The PDK used here is ASAP7 with modified .lib files: the timing, capacitance and power values were changed, while the .lef, .gds and wire RC files are unchanged. All results below are for the modified .lib, and differ from what the original PDK gives.

===== config.mk =====
export PLATFORM = asap7
export DESIGN_NAME = i2c_regmap_flat
export DESIGN_NICKNAME = d
export VERILOG_FILES = /design/src/rtl/i2c_regmap_if.sv /design/src/rtl/i2c_regmap.sv /design/src/flat_wrapper.sv
export SDC_FILE = /design/constraint.sdc
export NUM_CORES = 1
export LEC_CHECK = 0
export CAP_MARGIN = 10
export CORE_MARGIN = 0.5
export CORE_UTILIZATION = 40
export CORNER = WC
export CTS_BUF_LIST = BUFx8_ASAP7_75t_R
export CTS_CLUSTER_SIZE = 30
export DETAILED_ROUTE_END_ITERATION = 7
export DONT_BUFFER_PORTS = 1
export HOLD_SLACK_MARGIN = 6.0
export SLEW_MARGIN = 20
export SYNTH_ARGS = -nofsm -noshare
export SYNTH_HDL_FRONTEND = slang
export SYNTH_SLANG_ARGS = --single-unit
export WC_NLDM_LIB_FILES = /design/modified/asap7sc7p5t_AO_RVT_SS_nldm_211120.lib /design/modified/asap7sc7p5t_INVBUF_RVT_SS_nldm_220122.lib /design/modified/asap7sc7p5t_OA_RVT_SS_nldm_211120.lib /design/modified/asap7sc7p5t_SIMPLE_RVT_SS_nldm_211120.lib /design/modified/asap7sc7p5t_SEQ_RVT_SS_nldm_220123.lib

===== constraint.sdc =====
# times in ps, capacitances in fF
create_clock -name clk -period 436 [get_ports clk]
set_input_delay 21.8 -clock clk [delete_from_list [all_inputs] [get_ports clk]]
set_output_delay 21.8 -clock clk [all_outputs]
set_load 1 [all_outputs]

===== src/rtl/i2c_regmap_if.sv =====
// Slave-to-regmap link: SCL-domain address/data/strobes in, rdata back out.
interface i2c_regmap_if;
  logic       i2c_active;
  logic       wr_en_wdata;
  logic [7:0] addr;
  logic [7:0] wdata;
  logic [7:0] rdata;

  modport master (output i2c_active, wr_en_wdata, addr, wdata, input rdata);
  modport slave  (input i2c_active, wr_en_wdata, addr, wdata, output rdata);
endinterface


===== src/rtl/i2c_regmap.sv =====
// Clock-domain register map behind i2c_slave: synchronises the slave's SCL-domain
// strobes and address into clk, holds config/IRQ/count/ID registers, returns rdata.
module i2c_regmap #(
  parameter int         NUM_RW   = 8,
  parameter logic [7:0] RW_RESET = 8'h00,
  parameter logic [7:0] CHIP_ID  = 8'hA5
) (
  input  logic                clk,
  input  logic                rst,
  i2c_regmap_if.slave         bus,
  input  logic [6:0]          irq_src,
  output logic [8*NUM_RW-1:0] cfg,
  output logic                wr_strobe,
  output logic [7:0]          wr_addr,
  output logic                txn_done,
  output logic                irq
);
  localparam logic [7:0] A_STATUS = 8'hF0;
  localparam logic [7:0] A_MASK   = 8'hF1;
  localparam logic [7:0] A_COUNT  = 8'hF2;
  localparam logic [7:0] A_ID     = 8'hFF;

  typedef enum logic [1:0] {IDLE, CAPTURE, COMMIT} wr_state_e;

  logic [2:0] wsync_q;
  logic [3:0] async_q;
  logic [7:0] a1_q, a2_q, a3_q;
  logic       wr_rise, txn_fall;

  // Write sync resets high so a strobe already asserted at release is not an edge.
  always_ff @(posedge clk) begin
    if (rst) begin
      wsync_q <= 3'b111;
      async_q <= '0;
      a1_q    <= '0;
      a2_q    <= '0;
      a3_q    <= '0;
    end else begin
      wsync_q <= {wsync_q[1:0], bus.wr_en_wdata};
      async_q <= {async_q[2:0], bus.i2c_active};
      a1_q    <= bus.addr;
      a2_q    <= a1_q;
      a3_q    <= a2_q;
    end
  end

  assign wr_rise  = wsync_q[1] & ~wsync_q[2];
  assign txn_fall = async_q[3] & ~async_q[2];

  wr_state_e  state_q;
  logic [7:0] hold_addr_q, hold_data_q;
  logic       wr_strobe_q;
  logic [7:0] wr_addr_q;

  always_ff @(posedge clk) begin
    if (rst) begin
      state_q     <= IDLE;
      hold_addr_q <= '0;
      hold_data_q <= '0;
      wr_strobe_q <= 1'b0;
      wr_addr_q   <= '0;
    end else begin
      wr_strobe_q <= 1'b0;
      case (state_q)
        IDLE:    if (wr_rise) state_q <= CAPTURE;
        CAPTURE: begin
          // addr/wdata have been stable for at least two clk by now
          hold_addr_q <= bus.addr;
          hold_data_q <= bus.wdata;
          state_q     <= COMMIT;
        end
        COMMIT: begin
          wr_strobe_q <= 1'b1;
          wr_addr_q   <= hold_addr_q;
          state_q     <= IDLE;
        end
        default: state_q <= IDLE;
      endcase
    end
  end

  logic                   commit, overrun;
  logic [NUM_RW-1:0][7:0] cfg_q, cfg_d;
  logic [7:0]             status_q, status_d;
  logic [7:0]             mask_q, mask_d;
  logic [7:0]             count_q, count_d;
  logic [7:0]             rdata_q, rdata_d;
  logic [7:0]             rd_val, clr;
  logic                   irq_q, irq_d;
  logic                   txn_done_q, txn_done_d;

  assign commit  = (state_q == COMMIT);
  assign overrun = wr_rise & (state_q != IDLE);

  always_comb begin
    cfg_d   = cfg_q;
    mask_d  = mask_q;
    count_d = count_q;
    clr     = 8'h00;
    if (commit) begin
      count_d = count_q + 8'd1;
      for (int i = 0; i < NUM_RW; i++)
        if (hold_addr_q == 8'(i)) cfg_d[i] = hold_data_q;
      case (hold_addr_q)
        A_STATUS: clr    = hold_data_q;
        A_MASK:   mask_d = hold_data_q;
        default:  ;
      endcase
    end
    // set after clear so a coincident source keeps its bit
    status_d = (status_q & ~clr) | {overrun, irq_src};
    irq_d    = |(status_q & mask_q);
    txn_done_d = txn_fall;
  end

  always_comb begin
    rd_val = 8'h00;
    for (int i = 0; i < NUM_RW; i++)
      if (a2_q == 8'(i)) rd_val = cfg_q[i];
    case (a2_q)
      A_STATUS: rd_val = status_q;
      A_MASK:   rd_val = mask_q;
      A_COUNT:  rd_val = count_q;
      A_ID:     rd_val = CHIP_ID;
      default:  ;
    endcase
    // only update on two matching samples, which rejects skewed multi-bit captures
    rdata_d = (a2_q == a3_q) ? rd_val : rdata_q;
  end

  always_ff @(posedge clk) begin
    if (rst) begin
      cfg_q      <= {NUM_RW{RW_RESET}};
      status_q   <= '0;
      mask_q     <= '0;
      count_q    <= '0;
      rdata_q    <= '0;
      irq_q      <= 1'b0;
      txn_done_q <= 1'b0;
    end else begin
      cfg_q      <= cfg_d;
      status_q   <= status_d;
      mask_q     <= mask_d;
      count_q    <= count_d;
      rdata_q    <= rdata_d;
      irq_q      <= irq_d;
      txn_done_q <= txn_done_d;
    end
  end

  assign cfg       = cfg_q;
  assign wr_strobe = wr_strobe_q;
  assign wr_addr   = wr_addr_q;
  assign txn_done  = txn_done_q;
  assign irq       = irq_q;
  assign bus.rdata = rdata_q;
endmodule


===== src/flat_wrapper.sv =====
// flat-port wrapper written by rule: the top's interface ports become plain ports
module i2c_regmap_flat 
#(
  parameter int         NUM_RW   = 8,
  parameter logic [7:0] RW_RESET = 8'h00,
  parameter logic [7:0] CHIP_ID  = 8'hA5
)
  (clk, rst, irq_src, cfg, wr_strobe, wr_addr, txn_done, irq, bus_i2c_active, bus_wr_en_wdata, bus_addr, bus_wdata, bus_rdata);
  i2c_regmap_if bus_i ();
  input  logic clk;
  input  logic rst;
  input  logic [6:0] irq_src;
  output logic [8*NUM_RW-1:0] cfg;
  output logic wr_strobe;
  output logic [7:0] wr_addr;
  output logic txn_done;
  output logic irq;
  input wire logic [$bits(bus_i.i2c_active)-1:0] bus_i2c_active;
  input wire logic [$bits(bus_i.wr_en_wdata)-1:0] bus_wr_en_wdata;
  input wire logic [$bits(bus_i.addr)-1:0] bus_addr;
  input wire logic [$bits(bus_i.wdata)-1:0] bus_wdata;
  output wire logic [$bits(bus_i.rdata)-1:0] bus_rdata;
  assign bus_i.i2c_active = bus_i2c_active;
  assign bus_i.wr_en_wdata = bus_wr_en_wdata;
  assign bus_i.addr = bus_addr;
  assign bus_i.wdata = bus_wdata;
  assign bus_rdata = bus_i.rdata;
  i2c_regmap #(.NUM_RW(NUM_RW), .RW_RESET(RW_RESET), .CHIP_ID(CHIP_ID)) u_core (.clk(clk), .rst(rst), .bus(bus_i), .irq_src(irq_src), .cfg(cfg), .wr_strobe(wr_strobe), .wr_addr(wr_addr), .txn_done(txn_done), .irq(irq));
endmodule

===== asap7_excerpts/config.mk =====
# Some lines of asap7/config.mk
# A value set with ?= is a default, which the design's own settings replace.
export DONT_USE_CELLS          = *x1p*_ASAP7* *xp*_ASAP7*
export DONT_USE_CELLS          += SDF* ICG*
export PLACE_DENSITY ?= 0.60
export MIN_ROUTING_LAYER       ?= M2
export MIN_CLK_ROUTING_LAYER   ?= M4
export MAX_ROUTING_LAYER       ?= M7

===== asap7_excerpts/tech.lef =====
# Some lines of asap7/lef/asap7_tech_1x_201209.lef
LAYER M1
  TYPE ROUTING ;
  DIRECTION VERTICAL ;
  PITCH 0.036 ;
  WIDTH 0.018 ;
END M1
LAYER M2
  TYPE ROUTING ;
  DIRECTION HORIZONTAL ;
  WIDTH 0.018 ;
  PITCH 0.045 0.036 ;
END M2
LAYER M3
  TYPE ROUTING ;
  DIRECTION VERTICAL ;
  PITCH 0.036 ;
  WIDTH 0.018 ;
END M3
LAYER M4
  TYPE ROUTING ;
  DIRECTION HORIZONTAL ;
  PITCH 0.048 ;
  WIDTH 0.024 ;
END M4
LAYER M5
  TYPE ROUTING ;
  DIRECTION VERTICAL ;
  PITCH 0.048 ;
  WIDTH 0.024 ;
END M5
LAYER M6
  TYPE ROUTING ;
  DIRECTION HORIZONTAL ;
  PITCH 0.064 ;
  WIDTH 0.032 ;
END M6
LAYER M7
  TYPE ROUTING ;
  DIRECTION VERTICAL ;
  PITCH 0.064 ;
  WIDTH 0.032 ;
  TYPE ROUTING ;
  DIRECTION VERTICAL ;
END M7
# Some lines of asap7/lef/asap7sc7p5t_28_R_1x_220121a.lef
SITE asap7sc7p5t
  CLASS CORE ;
  SIZE 0.054 BY 0.270 ;
END asap7sc7p5t

===== asap7_excerpts/setRC.tcl =====
# Some lines of asap7/setRC.tcl
# Resistance in kohm and capacitance in fF, per um of wire. Final timing uses extracted values instead.
set_layer_rc -layer M2 -resistance 4.62311E-02 -capacitance 1.84542E-01
set_layer_rc -layer M3 -resistance 3.63251E-02 -capacitance 1.53955E-01
set_layer_rc -layer M4 -resistance 2.03083E-02 -capacitance 1.89434E-01
set_layer_rc -layer M5 -resistance 1.93005E-02 -capacitance 1.71593E-01
set_layer_rc -layer M6 -resistance 1.18619E-02 -capacitance 1.76146E-01
set_layer_rc -layer M7 -resistance 1.25311E-02 -capacitance 1.47030E-01
set_wire_rc -signal -resistance 3.23151E-02 -capacitance 1.73323E-01
set_wire_rc -clock -resistance 5.13971E-02 -capacitance 1.44549E-01

===== asap7_excerpts/modified/cells.lib =====
/* modified .lib: these are not the original PDK's values */
/* An excerpt, not the whole library; the values are the modified ones that the flow read. It holds,
   for a selection of cell families, the type with the most instances after synthesis of run 1. Some
   cells of the worst setup path after layout of run 1 are included. Some of that path's arcs have
   their delay table, with only the index points near the path's slews and loads. Of an arc's
   conditions, only those that set its delay on the path are kept. Further tables are examples, with
   their first few index points only. All files have the units and conditions of the first.
   Everything else is left out. */
/* /design/modified/asap7sc7p5t_AO_RVT_SS_nldm_211120.lib (modified) */
library (asap7sc7p5t_AO_RVT_SS_nldm_211120) {
  delay_model : table_lookup;
  capacitive_load_unit (1,ff);
  leakage_power_unit : "1pW";
  time_unit : "1ps";
  voltage_unit : "1V";
  nom_voltage : 0.63;
  lu_table_template (delay_template_7x7_x1) {
    variable_1 : input_net_transition;
    variable_2 : total_output_net_capacitance;
  }
  cell (AO21x1_ASAP7_75t_R) {
    area : 0.08748;
    leakage_power () {
      value : 3047.54;
    }
    pin (Y) {
      direction : output;
      function : "(A1 * A2) + (B)";
    }
    pin (A1) {
      direction : input;
      capacitance : 0.509361;
    }
    pin (A2) {
      direction : input;
      capacitance : 0.522969;
    }
    pin (B) {
      direction : input;
      capacitance : 0.52385;
    }
  }
  cell (AO32x1_ASAP7_75t_R) {
    area : 0.11664;
    pin (Y) {
      direction : output;
      function : "(A1 * A2 * A3) + (B1 * B2)";
      timing () {
        related_pin : "B1";
        timing_sense : positive_unate;
        timing_type : combinational;
        when : "(A1 * A2 * !A3 * B2)";
        cell_rise (delay_template_7x7_x1) {
          index_1 ("80, 160");
          index_2 ("0.72, 1.44");
          values ( \
            "69.8057, 77.9425", \
            "88.3899, 96.9906" \
          );
        }
      }
    }
    pin (A1) {
      direction : input;
      capacitance : 0.462308;
    }
    pin (A2) {
      direction : input;
      capacitance : 0.379025;
    }
    pin (A3) {
      direction : input;
      capacitance : 0.426842;
    }
    pin (B1) {
      direction : input;
      capacitance : 0.411238;
    }
    pin (B2) {
      direction : input;
      capacitance : 0.369363;
    }
  }
}
/* /design/modified/asap7sc7p5t_INVBUF_RVT_SS_nldm_220122.lib (modified) */
library (asap7sc7p5t_INVBUF_RVT_SS_nldm_211120) {
  lu_table_template (delay_template_7x7_x1) {
    variable_1 : input_net_transition;
    variable_2 : total_output_net_capacitance;
  }
  power_lut_template (power_template_7x7_x1) {
    variable_1 : input_transition_time;
    variable_2 : total_output_net_capacitance;
  }
  cell (BUFx2_ASAP7_75t_R) {
    area : 0.0729;
    leakage_power () {
      value : 4280.99;
    }
    pin (Y) {
      direction : output;
      function : "A";
      internal_power () {
        related_pin : "A";
        rise_power (power_template_7x7_x1) {
          index_1 ("5, 10, 20");
          index_2 ("1.44, 2.88");
          values ( \
            "0.105439, 0.110242", \
            "0.103982, 0.108623", \
            "0.100775, 0.104708" \
          );
        }
      }
    }
    pin (A) {
      direction : input;
      capacitance : 0.379875;
    }
  }
  cell (BUFx6f_ASAP7_75t_R) {
    area : 0.1458;
    pin (Y) {
      direction : output;
      function : "A";
      timing () {
        related_pin : "A";
        timing_sense : positive_unate;
        timing_type : combinational;
        cell_rise (delay_template_7x7_x1) {
          index_1 ("40, 80, 160");
          index_2 ("2.88, 5.76, 11.52");
          values ( \
            "27.7774, 30.9499, 36.6955", \
            "35.6687, 39.0065, 44.8338", \
            "46.794, 50.4036, 56.4075" \
          );
        }
      }
    }
    pin (A) {
      direction : input;
      capacitance : 0.83943;
    }
  }
  cell (INVx1_ASAP7_75t_R) {
    area : 0.04374;
    leakage_power () {
      value : 1407.24;
    }
    pin (Y) {
      direction : output;
      function : "!A";
      timing () {
        related_pin : "A";
        timing_sense : negative_unate;
        timing_type : combinational;
        cell_rise (delay_template_7x7_x1) {
          index_1 ("5, 10");
          index_2 ("0.72, 1.44, 2.88");
          values ( \
            "13.2149, 19.449, 31.7587", \
            "15.5683, 21.8454, 34.1692" \
          );
        }
      }
    }
    pin (A) {
      direction : input;
      capacitance : 0.4688;
    }
  }
}
/* /design/modified/asap7sc7p5t_OA_RVT_SS_nldm_211120.lib (modified) */
library (asap7sc7p5t_OA_RVT_SS_nldm_211120) {
  lu_table_template (delay_template_7x7_x1) {
    variable_1 : input_net_transition;
    variable_2 : total_output_net_capacitance;
  }
  power_lut_template (power_template_7x7_x1) {
    variable_1 : input_transition_time;
    variable_2 : total_output_net_capacitance;
  }
  cell (OA211x2_ASAP7_75t_R) {
    area : 0.11664;
    leakage_power () {
      value : 3816.02;
    }
    pin (Y) {
      direction : output;
      function : "(A1 * B * C) + (A2 * B * C)";
      internal_power () {
        related_pin : "C";
        when : "(!A1 * A2 * B)";
        rise_power (power_template_7x7_x1) {
          index_1 ("5, 10");
          index_2 ("1.44, 2.88, 5.76");
          values ( \
            "0.175929, 0.180539, 0.187094", \
            "0.175102, 0.179726, 0.186342" \
          );
        }
      }
    }
    pin (A1) {
      direction : input;
      capacitance : 0.334863;
    }
    pin (A2) {
      direction : input;
      capacitance : 0.356238;
    }
    pin (B) {
      direction : input;
      capacitance : 0.270057;
    }
    pin (C) {
      direction : input;
      capacitance : 0.277615;
    }
  }
  cell (OA21x2_ASAP7_75t_R) {
    area : 0.10206;
    pin (Y) {
      direction : output;
      function : "(A1 * B) + (A2 * B)";
      timing () {
        related_pin : "A1";
        timing_sense : positive_unate;
        timing_type : combinational;
        cell_rise (delay_template_7x7_x1) {
          index_1 ("5, 10, 20, 40");
          index_2 ("1.44, 2.88");
          values ( \
            "29.8953, 35.6395", \
            "31.4111, 37.1632", \
            "34.8289, 40.5536", \
            "41.3049, 47.0095" \
          );
        }
      }
    }
    pin (A1) {
      direction : input;
      capacitance : 0.379624;
    }
    pin (A2) {
      direction : input;
      capacitance : 0.401764;
    }
    pin (B) {
      direction : input;
      capacitance : 0.39339;
    }
  }
}
/* /design/modified/asap7sc7p5t_SIMPLE_RVT_SS_nldm_211120.lib (modified) */
library (asap7sc7p5t_SIMPLE_RVT_SS_nldm_211120) {
  lu_table_template (delay_template_7x7_x1) {
    variable_1 : input_net_transition;
    variable_2 : total_output_net_capacitance;
  }
  cell (AND2x2_ASAP7_75t_R) {
    area : 0.08748;
    leakage_power () {
      value : 4629.84;
    }
    pin (Y) {
      direction : output;
      function : "(A * B)";
    }
    pin (A) {
      direction : input;
      capacitance : 0.317722;
    }
    pin (B) {
      direction : input;
      capacitance : 0.348175;
    }
  }
  cell (AND4x2_ASAP7_75t_R) {
    area : 0.11664;
    pin (Y) {
      direction : output;
      function : "(A * B * C * D)";
      timing () {
        related_pin : "D";
        timing_sense : positive_unate;
        timing_type : combinational;
        cell_rise (delay_template_7x7_x1) {
          index_1 ("40, 80");
          index_2 ("2.88, 5.76");
          values ( \
            "68.1111, 80.5184", \
            "74.3076, 86.7254" \
          );
        }
      }
    }
    pin (A) {
      direction : input;
      capacitance : 0.391862;
    }
    pin (B) {
      direction : input;
      capacitance : 0.362203;
    }
    pin (C) {
      direction : input;
      capacitance : 0.359626;
    }
    pin (D) {
      direction : input;
      capacitance : 0.372174;
    }
  }
  cell (NAND2x1_ASAP7_75t_R) {
    area : 0.08748;
    leakage_power () {
      value : 1458.46;
    }
    pin (Y) {
      direction : output;
      function : "(!A) + (!B)";
      timing () {
        related_pin : "A";
        timing_sense : negative_unate;
        timing_type : combinational;
        cell_rise (delay_template_7x7_x1) {
          index_1 ("5, 10, 20");
          index_2 ("0.72, 1.44, 2.88");
          values ( \
            "20.3799, 26.8421, 39.4941", \
            "22.6184, 29.1361, 41.8407", \
            "27.435, 33.9131, 46.6181" \
          );
        }
      }
    }
    pin (A) {
      direction : input;
      capacitance : 0.897152;
    }
    pin (B) {
      direction : input;
      capacitance : 0.896711;
    }
  }
  cell (NOR2x1_ASAP7_75t_R) {
    area : 0.08748;
    leakage_power () {
      value : 2312.83;
    }
    pin (Y) {
      direction : output;
      function : "(!A * !B)";
      timing () {
        related_pin : "A";
        timing_sense : negative_unate;
        timing_type : combinational;
        cell_rise (delay_template_7x7_x1) {
          index_1 ("5, 10, 20");
          index_2 ("0.72, 1.44, 2.88");
          values ( \
            "17.152, 22.8716, 34.186", \
            "19.1595, 24.9215, 36.2824", \
            "22.6347, 28.4398, 39.8698" \
          );
        }
      }
    }
    pin (A) {
      direction : input;
      capacitance : 0.667546;
    }
    pin (B) {
      direction : input;
      capacitance : 0.678514;
    }
  }
  cell (OR4x1_ASAP7_75t_R) {
    area : 0.10206;
    leakage_power () {
      value : 2489.41;
    }
    pin (Y) {
      direction : output;
      function : "(A) + (B) + (C) + (D)";
      timing () {
        related_pin : "B";
        timing_sense : positive_unate;
        timing_type : combinational;
        cell_rise (delay_template_7x7_x1) {
          index_1 ("10, 20, 40");
          index_2 ("0.72, 1.44");
          values ( \
            "18.1992, 22.2809", \
            "21.1337, 25.2064", \
            "26.1048, 30.2121" \
          );
        }
      }
    }
    pin (A) {
      direction : input;
      capacitance : 0.487509;
    }
    pin (B) {
      direction : input;
      capacitance : 0.448694;
    }
    pin (C) {
      direction : input;
      capacitance : 0.445151;
    }
    pin (D) {
      direction : input;
      capacitance : 0.461952;
    }
  }
  cell (XNOR2x2_ASAP7_75t_R) {
    area : 0.16038;
    leakage_power () {
      value : 8757.49;
    }
    pin (Y) {
      direction : output;
      function : "(A * B) + (!A * !B)";
      timing () {
        related_pin : "A";
        timing_sense : positive_unate;
        timing_type : combinational;
        when : "B";
        cell_rise (delay_template_7x7_x1) {
          index_1 ("5, 10, 20");
          index_2 ("1.44, 2.88");
          values ( \
            "38.3488, 45.4261", \
            "39.9403, 47.0201", \
            "43.077, 50.1439" \
          );
        }
      }
    }
    pin (A) {
      direction : input;
      capacitance : 0.649578;
    }
    pin (B) {
      direction : input;
      capacitance : 0.61833;
    }
  }
}
/* /design/modified/asap7sc7p5t_SEQ_RVT_SS_nldm_220123.lib (modified) */
library (asap7sc7p5t_SEQ_RVT_SS_nldm_220123) {
  lu_table_template (delay_template_7x7) {
    variable_1 : input_net_transition;
    variable_2 : total_output_net_capacitance;
  }
  power_lut_template (passive_power_template_7x1) {
    variable_1 : input_transition_time;
  }
  cell (DFFHQNx1_ASAP7_75t_R) {
    area : 0.2916;
    leakage_power () {
      value : 6516.86;
    }
    pin (QN) {
      direction : output;
      function : "IQN";
      timing () {
        related_pin : "CLK";
        timing_sense : non_unate;
        timing_type : rising_edge;
        cell_rise (delay_template_7x7) {
          index_1 ("20, 40, 80");
          index_2 ("1.44, 2.88");
          values ( \
            "70.5301, 81.2916", \
            "76.3766, 87.1378", \
            "85.286, 96.05" \
          );
        }
      }
    }
    pin (CLK) {
      direction : input;
      capacitance : 0.410907;
      internal_power () {
        when : "(!D * !QN)";
        fall_power (passive_power_template_7x1) {
          index_1 ("5, 10");
          values ( \
            "0.428737, 0.426739" \
          );
        }
      }
    }
    pin (D) {
      direction : input;
      capacitance : 0.482748;
    }
    ff (IQN,IQNN) {
      clocked_on : "CLK";
      next_state : "!D";
    }
  }
}

The following results are with the modified .lib, not the original.
# ---- After elaboration in Yosys (flattened, before gate mapping)
# Index checks and enable logic that the tools add are counted.
dict set report totals {
  register_bits 156
  out_inout_bits 83
}
dict set report op_classes {
  n_eq_ne 24
  bitwise_logic 9
  reduce_logical 14
  add_sub_neg 1
  muxes 14
}
# operator n
set op_table {}
lappend op_table {{$mux W8} 10}
lappend op_table {{$eq A8 B3 Y1 const B} 8}
lappend op_table {{$eq A8 B8 Y1 const B} 6}
lappend op_table {{$eq A8 B2 Y1 const B} 4}
lappend op_table {{$pmux W8 S4} 1}
lappend op_table {{$reduce_and A2 Y1} 9}
lappend op_table {{$and A8 B8 Y8} 2}
lappend op_table {{$eq A8 B1 Y1 const B} 2}
lappend op_table {{$logic_not A8 Y1} 2}
lappend op_table {{$add A8 B1 Y8 const B} 1}
lappend op_table {{$eq A8 B8 Y1} 1}
lappend op_table {{$not A8 Y8} 1}
lappend op_table {{$or A8 B8 Y8} 1}
lappend op_table {{$reduce_or A8 Y1} 1}
lappend op_table {{$pmux W2 S2} 1}
lappend op_table {{$and A1 B1 Y1} 3}
lappend op_table {{$eq A2 B1 Y1 const B} 1}
lappend op_table {{$eq A2 B2 Y1 const B} 1}
lappend op_table {{$logic_not A2 Y1} 1}
lappend op_table {{$mux W2} 1}
lappend op_table {{$ne A2 B1 Y1 const B} 1}
lappend op_table {{$not A1 Y1} 2}
lappend op_table {{$reduce_bool A2 Y1} 1}
lappend op_table {{$mux W1} 1}

# ---- Longest topological paths before layout
# Gate-level depths: netlist of run 1.
dict set report depth {
  ltp_word 10
  depth_mapped 8
  mapped_depth_nobuf 5
}

# ---- Least setup slack after synthesis of run 1
# OpenSTA, ideal clock, no wires.
dict set report synth_path {
  path_type {reg-to-reg}
  startpoint {register u_core.hold_addr_q[6]}
  endpoint {register u_core.cfg_q (netlist bit u_core.cfg[53])}
  path_slack_ps 38.3
  path_buffers 3
  stages_incl_launch_ff 9
  arrival_ps 391.2
  setup_ps 6.5
  path_cell_list {DFFHQNx1 AND4x1 AND5x2 AND3x1 BUFx6f BUFx12f NAND2x1 OA211x2 BUFx6f}
}
dict set report synth_via {
  elab_chain_len 2
}
# element line_no
set synth_rtl {}
lappend synth_rtl {{start, declared} i2c_regmap.sv:51} ;# logic [7:0] hold_addr_q, hold_data_q;
lappend synth_rtl {{start signal, assigned} i2c_regmap.sv:68} ;# hold_addr_q <= bus.addr;
lappend synth_rtl {{$eq A8 B3 Y1} i2c_regmap.sv:103} ;# if (hold_addr_q == 8'(i)) cfg_d[i] = hold_data_q;
lappend synth_rtl {{$reduce_and A2 Y1 (no line)} -}
lappend synth_rtl {{end signal, assigned} i2c_regmap.sv:133} ;# cfg_q <= {NUM_RW{RW_RESET}};
lappend synth_rtl {{end signal, assigned} i2c_regmap.sv:141} ;# cfg_q <= cfg_d;
lappend synth_rtl {{end, declared} i2c_regmap.sv:83} ;# logic [NUM_RW-1:0][7:0] cfg_q, cfg_d;
# No other way between the ends.
# A chain may end at the register's enable or synchronous reset.

# ---- Final worst setup path of run 1
dict set report layout_path {
  startpoint {register u_core.a2_q[4]}
  endpoint {register u_core.rdata_q[1] (netlist: u_core.bus.rdata[1])}
}
dict set report layout_via {
  elab_chain_len 10
  word_cells_on_any_way 22
  classes_between {eq/ne: 12; mux: 9; reduce/logical: 1}
}
# element line_no
set layout_rtl {}
lappend layout_rtl {{start, declared} i2c_regmap.sv:27} ;# logic [7:0] a1_q, a2_q, a3_q;
lappend layout_rtl {{start signal, assigned} i2c_regmap.sv:42} ;# a2_q <= a1_q;
lappend layout_rtl {{$logic_not A8 Y1} i2c_regmap.sv:119} ;# if (a2_q == 8'(i)) rd_val = cfg_q[i];
lappend layout_rtl {{$mux W8 (8 in a row)} i2c_regmap.sv:119}
lappend layout_rtl {{$pmux W8 S4} i2c_regmap.sv:120} ;# case (a2_q)
lappend layout_rtl {{end signal, assigned} i2c_regmap.sv:145} ;# rdata_q <= rdata_d;
lappend layout_rtl {{end, declared} i2c_regmap.sv:87} ;# logic [7:0] rdata_q, rdata_d;
# Parallel ways exist; a longest one is shown, timed or not.

# ---- Use of the excerpt's cells after synthesis of run 1
# cell n total_area_um2
set synth_cells_by_type {}
lappend synth_cells_by_type {DFFHQNx1 156 45.490}
lappend synth_cells_by_type {BUFx2 155 11.300}
lappend synth_cells_by_type {INVx1 121 5.293}
lappend synth_cells_by_type {OA211x2 101 11.781}
lappend synth_cells_by_type {AO21x1 76 6.648}
lappend synth_cells_by_type {NAND2x1 55 4.811}
lappend synth_cells_by_type {NOR2x1 37 3.237}
lappend synth_cells_by_type {AND2x2 24 2.100}
lappend synth_cells_by_type {OA21x2 21 2.143}
lappend synth_cells_by_type {OR4x1 12 1.225}
lappend synth_cells_by_type {XNOR2x2 8 1.283}
lappend synth_cells_by_type {AO32x1 8 0.933}
lappend synth_cells_by_type {BUFx6f 6 0.875}
lappend synth_cells_by_type {AND4x2 1 0.117}
lappend synth_cells_by_type {{other types (24)} 101 12.510}
lappend synth_cells_by_type {{all cells} 882 109.744}

# ---- Slew, load and delay along the final worst setup path of run 1
# Loads are pin plus wire capacitance. Wire resistance can move a delay away from a plain table lookup.
dict set report layout_path_start {
  path_type {reg-to-reg}
  launch_clock_arrival_ps 70.4
}
# cell pins edges input_wire_delay_ps input_slew_ps output_load_fF arc_delay_ps t_out_ps
set layout_arcs {}
lappend layout_arcs {DFFHQNx1 {CLK -> QN} {rise -> rise} 0.0 20.1 2.66 79.6 150.0}
lappend layout_arcs {AND4x2 {D -> Y} {rise -> rise} 0.2 48.5 5.42 79.7 229.9}
lappend layout_arcs {BUFx6f {A -> Y} {rise -> rise} 1.6 57.7 3.41 31.7 263.2}
lappend layout_arcs {AND4x1 {D -> Y} {rise -> rise} 0.5 13.9 5.88 84.8 348.5}
lappend layout_arcs {AO32x1 {B1 -> Y} {rise -> rise} 0.8 100.2 0.78 75.2 424.5}
lappend layout_arcs {OR4x1 {B -> Y} {rise -> rise} 0.1 31.9 0.59 23.4 447.9}
lappend layout_arcs {OA21x2 {A1 -> Y} {rise -> rise} 0.1 13.6 0.55 29.1 477.1}
dict set report layout_path_end {
  arrival_ps 477.1
  required_time_ps 491.7
  path_slack_ps 14.6
}

The following results are with the modified .lib, not the original.
==> reports/results.txt, run 1 <==
Die X: 17.56 um
Vias: 7226
row cnt: 61
total core area: 271.3 um2
f_max: 2.373 GHz
Fin. Hold Viols: 0
setup tns final: 0 ps
Clk network pwr share: 35.6%
Synth Cell Area: 109.7 um2
Int Pwr: 0.0004439 W
critical path class: reg2reg
WHS: 19.08 ps
Hold Crit Class: in2reg
Psw: 0.0001451 W
first-pass GRT wire length: 3.592 mm
Pwr Total: 0.0005922 W
Avg Cell Area, Syn: 0.1244 um2
cells after synthesis: 882
worst skew pair latency: 73 ps
input/output buffers: 0
Pre-Repair DR Iteration Count: 4
DP HPWL: 1.805 mm
IO Pins: 110
Power Density: 5214 nW/um2
H-tree depth: 4
final period utilization: 96.64%
largest net degree at the start of global routing: 47
Setup violations, final: 0
Sink Count: 156
Seq cells post-synth: 156
antenna violation net count after detailed routing: 0
Final GP Congestion: 0.6070
Seq/Total Area, Yosys: 41.45%
GRT Resource Usage Total: 9.617%
TritonCTS buffer count: 17
Max Slew Vio Count: 0
Synth top area share: 41.45%
grt total ovfl: 0
Antenna Diode Count: 0
Longest Clk Path Bufs: 2
Leak: 3070 nW
worst slew pin tran: 171.0 ps
PostCTS Resize Cnt: 0
ranking of synthesized cells by area: DFFHQNx1, OA211x2, BUFx2
Final #Nets: 856
Vias/cell: 7.504
MaxCap Viol Count: 0
clk_skew: 4.785 ps
Starting Density: 40.46%
initial DRC count: 224
Root Buffer: BUFx8
Seq. cell area: 45.49 um2
outcome: completed
drt total wl: 2.486 mm
Placed Area: 104.2 um2
RSZ-0062 raised after global routing: false
sequential share of power: 55.9%
worst relative slew slack: 46.56%
Multi-input gate area: 45.39 um2
share of power burned in combinational logic: 8.5%
CP endpoint kind: flip-flop
area grow syn2layout: 3.494%
CTS tree: done
element type at the critical path start: flip-flop
Worst R2R Setup Slack: 15 ps
Crit Path Max Fanout: 8
drt drc: 0
fin crit period: 421.4 ps
clk slew on worst S/H paths: 21 ps
Routed wire per std cell: 2.582 um
Filler cells: 1316
Worst EP arrival: 477 ps
Peak VDD IR: 2.650 mV
DIE AREA: 308.5 um2
switch share: 24.51%
post-synth top area cell: DFFHQNx1
DIE HEIGHT: 17.56 um
final instance area: 113.6 um2
share of post-route cells with drive strength above 1: 36.27%
Yosys warning total: 1
syn nets: 909
post-layout util: 41.87%
CP required: 492 ps
post-synthesis cell type count: 38
vias in the first global route: 6230
## registers in the layout, summed over array words and instances, names as in the netlist
name	cells
u_core.cfg	64
u_core.a1_q	8
u_core.a2_q	8
u_core.a3_q	8
u_core.bus.rdata	8
u_core.count_q	8
u_core.hold_addr_q	8
u_core.hold_data_q	8
u_core.mask_q	8
u_core.status_q	8
u_core.wr_addr	8
u_core.async_q	4
u_core.wsync_q	3
u_core.state_q	2
u_core.irq	1
u_core.txn_done	1
u_core.wr_strobe	1
## stage by stage
stage / instances / worst slack (ps)
after floorplan: 882 / 38.30
after global placement: 862 / 20.24
after detailed placement: 862 / 11.49
after CTS: 958 / 6.438
after global routing: 963 / 3.345
final: 963 / 14.64
## worst paths after layout
check | start | endpoint | depth (start not counted)
worst max-delay path | u_core.a2_q[4] | u_core.bus.rdata[1] | 6
worst min-delay path | rst | u_core.count_q[1] | 2
worst max register to register | u_core.a2_q[4] | u_core.bus.rdata[1] | 6
worst min register to register | u_core.a1_q[7] | u_core.a2_q[7] | 1
## layer usage
metal	wire length, um	vias to the layer above	global-route usage (%)
M7	0	-	0
M6	0	0	0
M5	71	0	2.333
M4	234	87	2.696
M3	1194	415	18.99
M2	985	3967	22.95
M1	-	2757	-
## critical path, stage by stage, from the launching register on
cell and delay, ps:
DFFHQNx1 80, AND4x2 80, BUFx6f 32, AND4x1 85
AO32x1 75, OR4x1 23, OA21x2 29
## cell usage in the layout, fill, tap and decap left out, types with 3 or more instances in the layout
cell and count:
AND2x2 24, AND3x1 22, AND4x1 10, AO21x1 76, AO221x1 5, AO22x1 4, AO32x1 8, AOI211x1 5
AOI221x1 3, AOI22x1 3, BUFx2 68, BUFx6f 32, BUFx8 17, DFFHQNx1 156, INVx1 121, INVx2 3
INVx3 5, INVx5 3, NAND2x1 55, NOR2x1 37, OA211x2 101, OA21x2 21, OA22x2 3, OAI22x1 3
OR2x2 5, OR3x1 8, OR4x1 12, OR5x1 4, XNOR2x2 8, XOR2x2 3
## cell families (layout without fill, tap and decap cells)
kind of cell | Yosys count | in the layout | share of synthesized area, %
buf+inv | 294 | 253 | 17.19
flops | 156 | 156 | 41.45
xor+xnor | 11 | 11 | 1.608
simple gates | 183 | 183 | 15.50
compound gates | 238 | 238 | 24.25
## cells in the mapped netlist (all sizes together)
library cell / number
OR5: 4
DFFHQN: 156
AOI211: 5
OAI22: 3
NAND2: 55
XOR2: 3
AND2: 24
OR3: 8
AND5: 4
BUF: 172
AO32: 8
OA211: 101
OR2: 5
AO33: 1
AO221: 5
NOR2: 37
AOI22: 3
AO22: 4
OA21: 21
NAND3: 1
AND3: 22
AO21: 76
AOI221: 3
AO222: 2
INV: 122
AND4: 11
OA31: 2
OA22: 3
OR4: 12
XNOR2: 8
OAI21: 1
## final cells by class
type / count / area share, %
inverters: 122 / 4.737
repair buffers: 100 / 8.472
multi-input cells: 432 / 39.96
well taps: 122 / 3.132
clock buffers: 17 / 2.619
flip-flops and latches: 156 / 40.05
clock inverters: 14 / 1.027
## repair_timing
item	4_1_cts	5_1_grt
hold buffers	65	3
setup buffers	0	2
endpoints found under the setup margin	0	3
endpoints found under the hold margin	55	3
## power groups by stage
| stage | sequential, W | clock, W | combinational, W |
|---|---|---|---|
| after floorplan | 0.000339 | 0 | 0.0000401 |
| after global placement | 0.000341 | 0 | 0.0000419 |
| after detailed placement | 0.000341 | 0 | 0.0000420 |
| after CTS | 0.000331 | 0.000211 | 0.0000492 |
| after global routing | 0.000331 | 0.000222 | 0.0000528 |
| final | 0.000331 | 0.000211 | 0.0000504 |
Note: power is estimated with default switching activity, not from simulation.
==> inputs of run 2 (changes only) <==
--- a/config.mk
+++ b/config.mk
@@ -5,6 +5,7 @@
 export SDC_FILE = /design/constraint.sdc
 export NUM_CORES = 1
 export LEC_CHECK = 0
+export ABC_AREA = 1
 export CAP_MARGIN = 10
 export CORE_MARGIN = 0.5
 export CORE_UTILIZATION = 40
The following results are with the modified .lib, not the original.
==> run 2 against run 1 <==
Net effect:
- clock power is essentially flat
- wire length grew 0.20%
- via count down 2.7%
- sequential power about the same
- maximum frequency grew 5.9%
- die area rose by 5.9%
- design area increased by 3.3%
- combinational power shrank 0.8%
- total power down 0.40%
- utilization decreased by 1.3 points
- synthesized cell count up 7.7%
- critical endpoint is now u_core.bus.rdata[4]
==> reports/results.txt, run 2 <==
clk_skew: 4.373 ps (-0.4120 ps)
vias in the first global route: 6279 (+0.79%)
first-pass GRT wire length: 3.687 mm (+2.6%)
MaxCap Viol Count: 0 (unchanged)
Yosys warning total: 1 (unchanged)
H-tree depth: 4 (unchanged)
Routed wire per std cell: 2.464 um (-4.6%)
WHS: 8.400 ps (-10.68 ps)
sequential share of power: 56.2% (+0.3 points)
worst skew pair latency: 72 ps (about the same)
initial DRC count: 179 (-20%)
CP bufs+invs: 5 (+4)
Main synth FF type: DFFHQNx1
IO Pins: 110 (unchanged)
DP HPWL: 1.894 mm (+4.9%)
Die X: 18.07 um (+2.9%)
Final #Nets: 900 (+5.1%)
Final GP Congestion: 0.5765 (-5.0%)
worst slew pin tran: 184.1 ps (+13.07 ps)
Root Buffer: BUFx8
Placed Area: 109.2 um2 (+4.8%)
synth cell count leaders: DFFHQNx1, BUFx2, INVx1
CP endpoint kind: flip-flop
worst relative slew slack: 42.48% (-4.1 points)
Vias: 7031 (-2.7%)
input/output buffers: 0 (unchanged)
post-synthesis cell type count: 35 (-7.9%)
Seq/Total Area, Yosys: 39.01% (-2.4 points)
setup tns final: 0 ps (unchanged)
syn nets: 977 (+7.5%)
WL M3: 1.186 mm (-0.67%)
Pre-Repair DR Iteration Count: 3 (-1)
f_max: 2.513 GHz (+5.9%)
Longest Clk Path Bufs: 2 (unchanged)
GRT Resource Usage Total: 9.462% (-0.16 points)
top-count cell post-synth: DFFHQNx1
Worst EP arrival: 453 ps (-24 ps)
CTS tree: done
final std cells w/o fill: 1011 (+5.0%)
Hold Crit Class: in2reg
element type at the critical path start: flip-flop
share of post-route cells with drive strength above 1: 34.46% (-1.8 points)
Seq cells post-synth: 156 (unchanged)
Clk network pwr share: 35.4% (-0.2 points)
area grow syn2layout: 0.6003%
Slowest-stage cell, CP: DFFHQNx1
final instance area: 117.3 um2 (+3.3%)
post-synth top area cell: DFFHQNx1
critical path class: reg2reg
Power Density: 5027 nW/um2 (-3.6%)
Sink Count: 156 (unchanged)
switch share: 24.63% (+0.11 points)
Avg Cell Area, Syn: 0.1227 um2 (-1.3%)
most frequent cells in the layout: DFFHQNx1, INVx1, OA211x2, NAND2x1, OA21x2
CP max stage delay: 92 ps (+7 ps)
antenna violation net count after detailed routing: 0 (unchanged)
Antenna Diode Count: 0 (unchanged)
Synth top area share: 39.01% (-2.4 points)
ranking of synthesized cells by area: DFFHQNx1, BUFx2, OA211x2
M2 WL: 1.047 mm (+6.3%)
Peak VDD IR: 2.182 mV (-18%)
fin crit period: 398.0 ps (-23.37 ps)
Filler cells: 1438 (+9.3%)
row cnt: 63 (+3.3%)
Max Slew Vio Count: 0 (unchanged)
total core area: 289.3 um2 (+6.7%)
Starting Density: 40.30% (-0.15 points)
drt total wl: 2.491 mm (+0.20%)
DIE AREA: 326.7 um2 (+5.9%)
outcome: completed
Crit Path Max Fanout: 8 (unchanged)
grt total ovfl: 0 (unchanged)
WL M4: 200 um (-15%)
TritonCTS buffer count: 17 (unchanged)
RSZ-0062 raised after global routing: false
cells along the critical path: INVx2, NOR2x1, INVx1, OR3x1, BUFx6f, OAI21x1, INVx1, AOI21x1, OAI21x1, INVx2
Setup violations, final: 0 (unchanged)
most common cell after layout, fill and taps aside: DFFHQNx1
Synth Cell Area: 116.6 um2 (+6.3%)
share of power burned in combinational logic: 8.5% (about the same)
Fin. Hold Viols: 0 (unchanged)
final period utilization: 91.28% (-5.4 points)
cells after synthesis: 950 (+7.7%)
Vias/cell: 6.955 (-7.3%)
drt drc: 0 (unchanged)
largest net degree at the start of global routing: 60 (+28%)
post-placement cell count: 925 (+7.3%)
Psw: 0.0001452 W (about the same)
Int Pwr: 0.0004415 W (-0.55%)
clk slew on worst S/H paths: 20 ps (about the same)
setup bufs post-CTS: 0 (unchanged)
DIE HEIGHT: 18.07 um (+2.9%)
CP top delay family: buffers and inverters
Async SR Flop Fraction: 0% (unchanged)
Leak: 3050 nW (-0.68%)
CP required: 491 ps (about the same)
max FFs per register: 64 (unchanged)
-- run 2: changes by cell type in the layout (fill, tap and decap cells not counted), sizes merged, moves of 26 or more --
cell,previous run,this run
AO21,76,4
OA21,21,68
OAI21,1,42
OR3,8,41
OA211,101,73
INV,136,162
-- run 2: power groups by stage --
stage / registers, W / logic (W) / clock network, W
floorplan: 0.000340 / 0.0000437 / 0
CTS: 0.000331 / 0.0000501 / 0.000211
finish: 0.000331 / 0.0000500 / 0.000209
global route: 0.000331 / 0.0000529 / 0.000222
detailed placement: 0.000341 / 0.0000434 / 0
global placement: 0.000341 / 0.0000434 / 0
-- run 2: through the flow --
| step | power [W] | util (%) | setup WS, ps |
|---|---|---|---|
| after CTS | 0.0005926 | 40.44 | 40.01 |
| after detailed placement | 0.0003847 | 37.73 | 39.45 |
| final | 0.0005898 | 40.54 | 38.01 |
| after floorplan | 0.0003832 | - | 45.79 |
| after global routing | 0.0006061 | 40.54 | 16.70 |
| after global placement | 0.0003848 | 37.73 | 44.65 |
-- run 2: timing repair --
item	4_1_cts	5_1_grt
hold buffers	51	4
hold endpoints to repair	57	4
gates resized for setup	0	0
-- run 2: final timing paths --
path / startpoint / endpoint / slack [ps] / depth (start not counted)
worst max-delay path: u_core.a2_q[1] / u_core.bus.rdata[4] / 38 / 10
worst min-delay path: bus_addr[6] / u_core.a1_q[6] / 8 / 3
worst max register to register: u_core.a2_q[1] / u_core.bus.rdata[4] / 38 / 10
worst min register to register: u_core.a1_q[7] / u_core.a2_q[7] / 63 / 1
-- run 2: tightest hold or removal path, delay by kind of cell --
kind	cells	cell delay, ps
AND/OR/NAND/NOR	1	30
buffers and inverters	2	45
-- run 2: metal layers --
| metal | global-route usage, % | vias to the layer above | part of all wire, % |
|---|---|---|---|
| M1 | - | 2786 | - |
| M2 | 22.53 | 3825 | 42 |
| M3 | 18.41 | 358 | 48 |
| M4 | 3.241 | 62 | 8.0 |
| M5 | 2.057 | 0 | 2.3 |
| M6 | 0 | 0 | 0 |
| M7 | 0 | - | 0 |
-- run 2: area by class of cell --
type                            instances  area, um2  area share [%]
Clock inverter                         14      1.166          0.9943
Inverter                              148      6.736           5.742
Sequential cell                       156      45.49           38.78
Multi-Input combinational cell        472      49.91           42.54
Timing Repair Buffer                   78      7.363           6.276
Clock buffer                           17      2.974           2.535
Tap cell                              126      3.674           3.132
-- run 2: cell families after synthesis --
group / count (synthesis) / synth area share (%)
AOI/OAI and AO/OA: 214 / 20.89
buffers and inverters: 322 / 18.19
and+or+nand+nor: 252 / 21.07
DFF: 156 / 39.01
xor gates and xnor gates: 6 / 0.8377
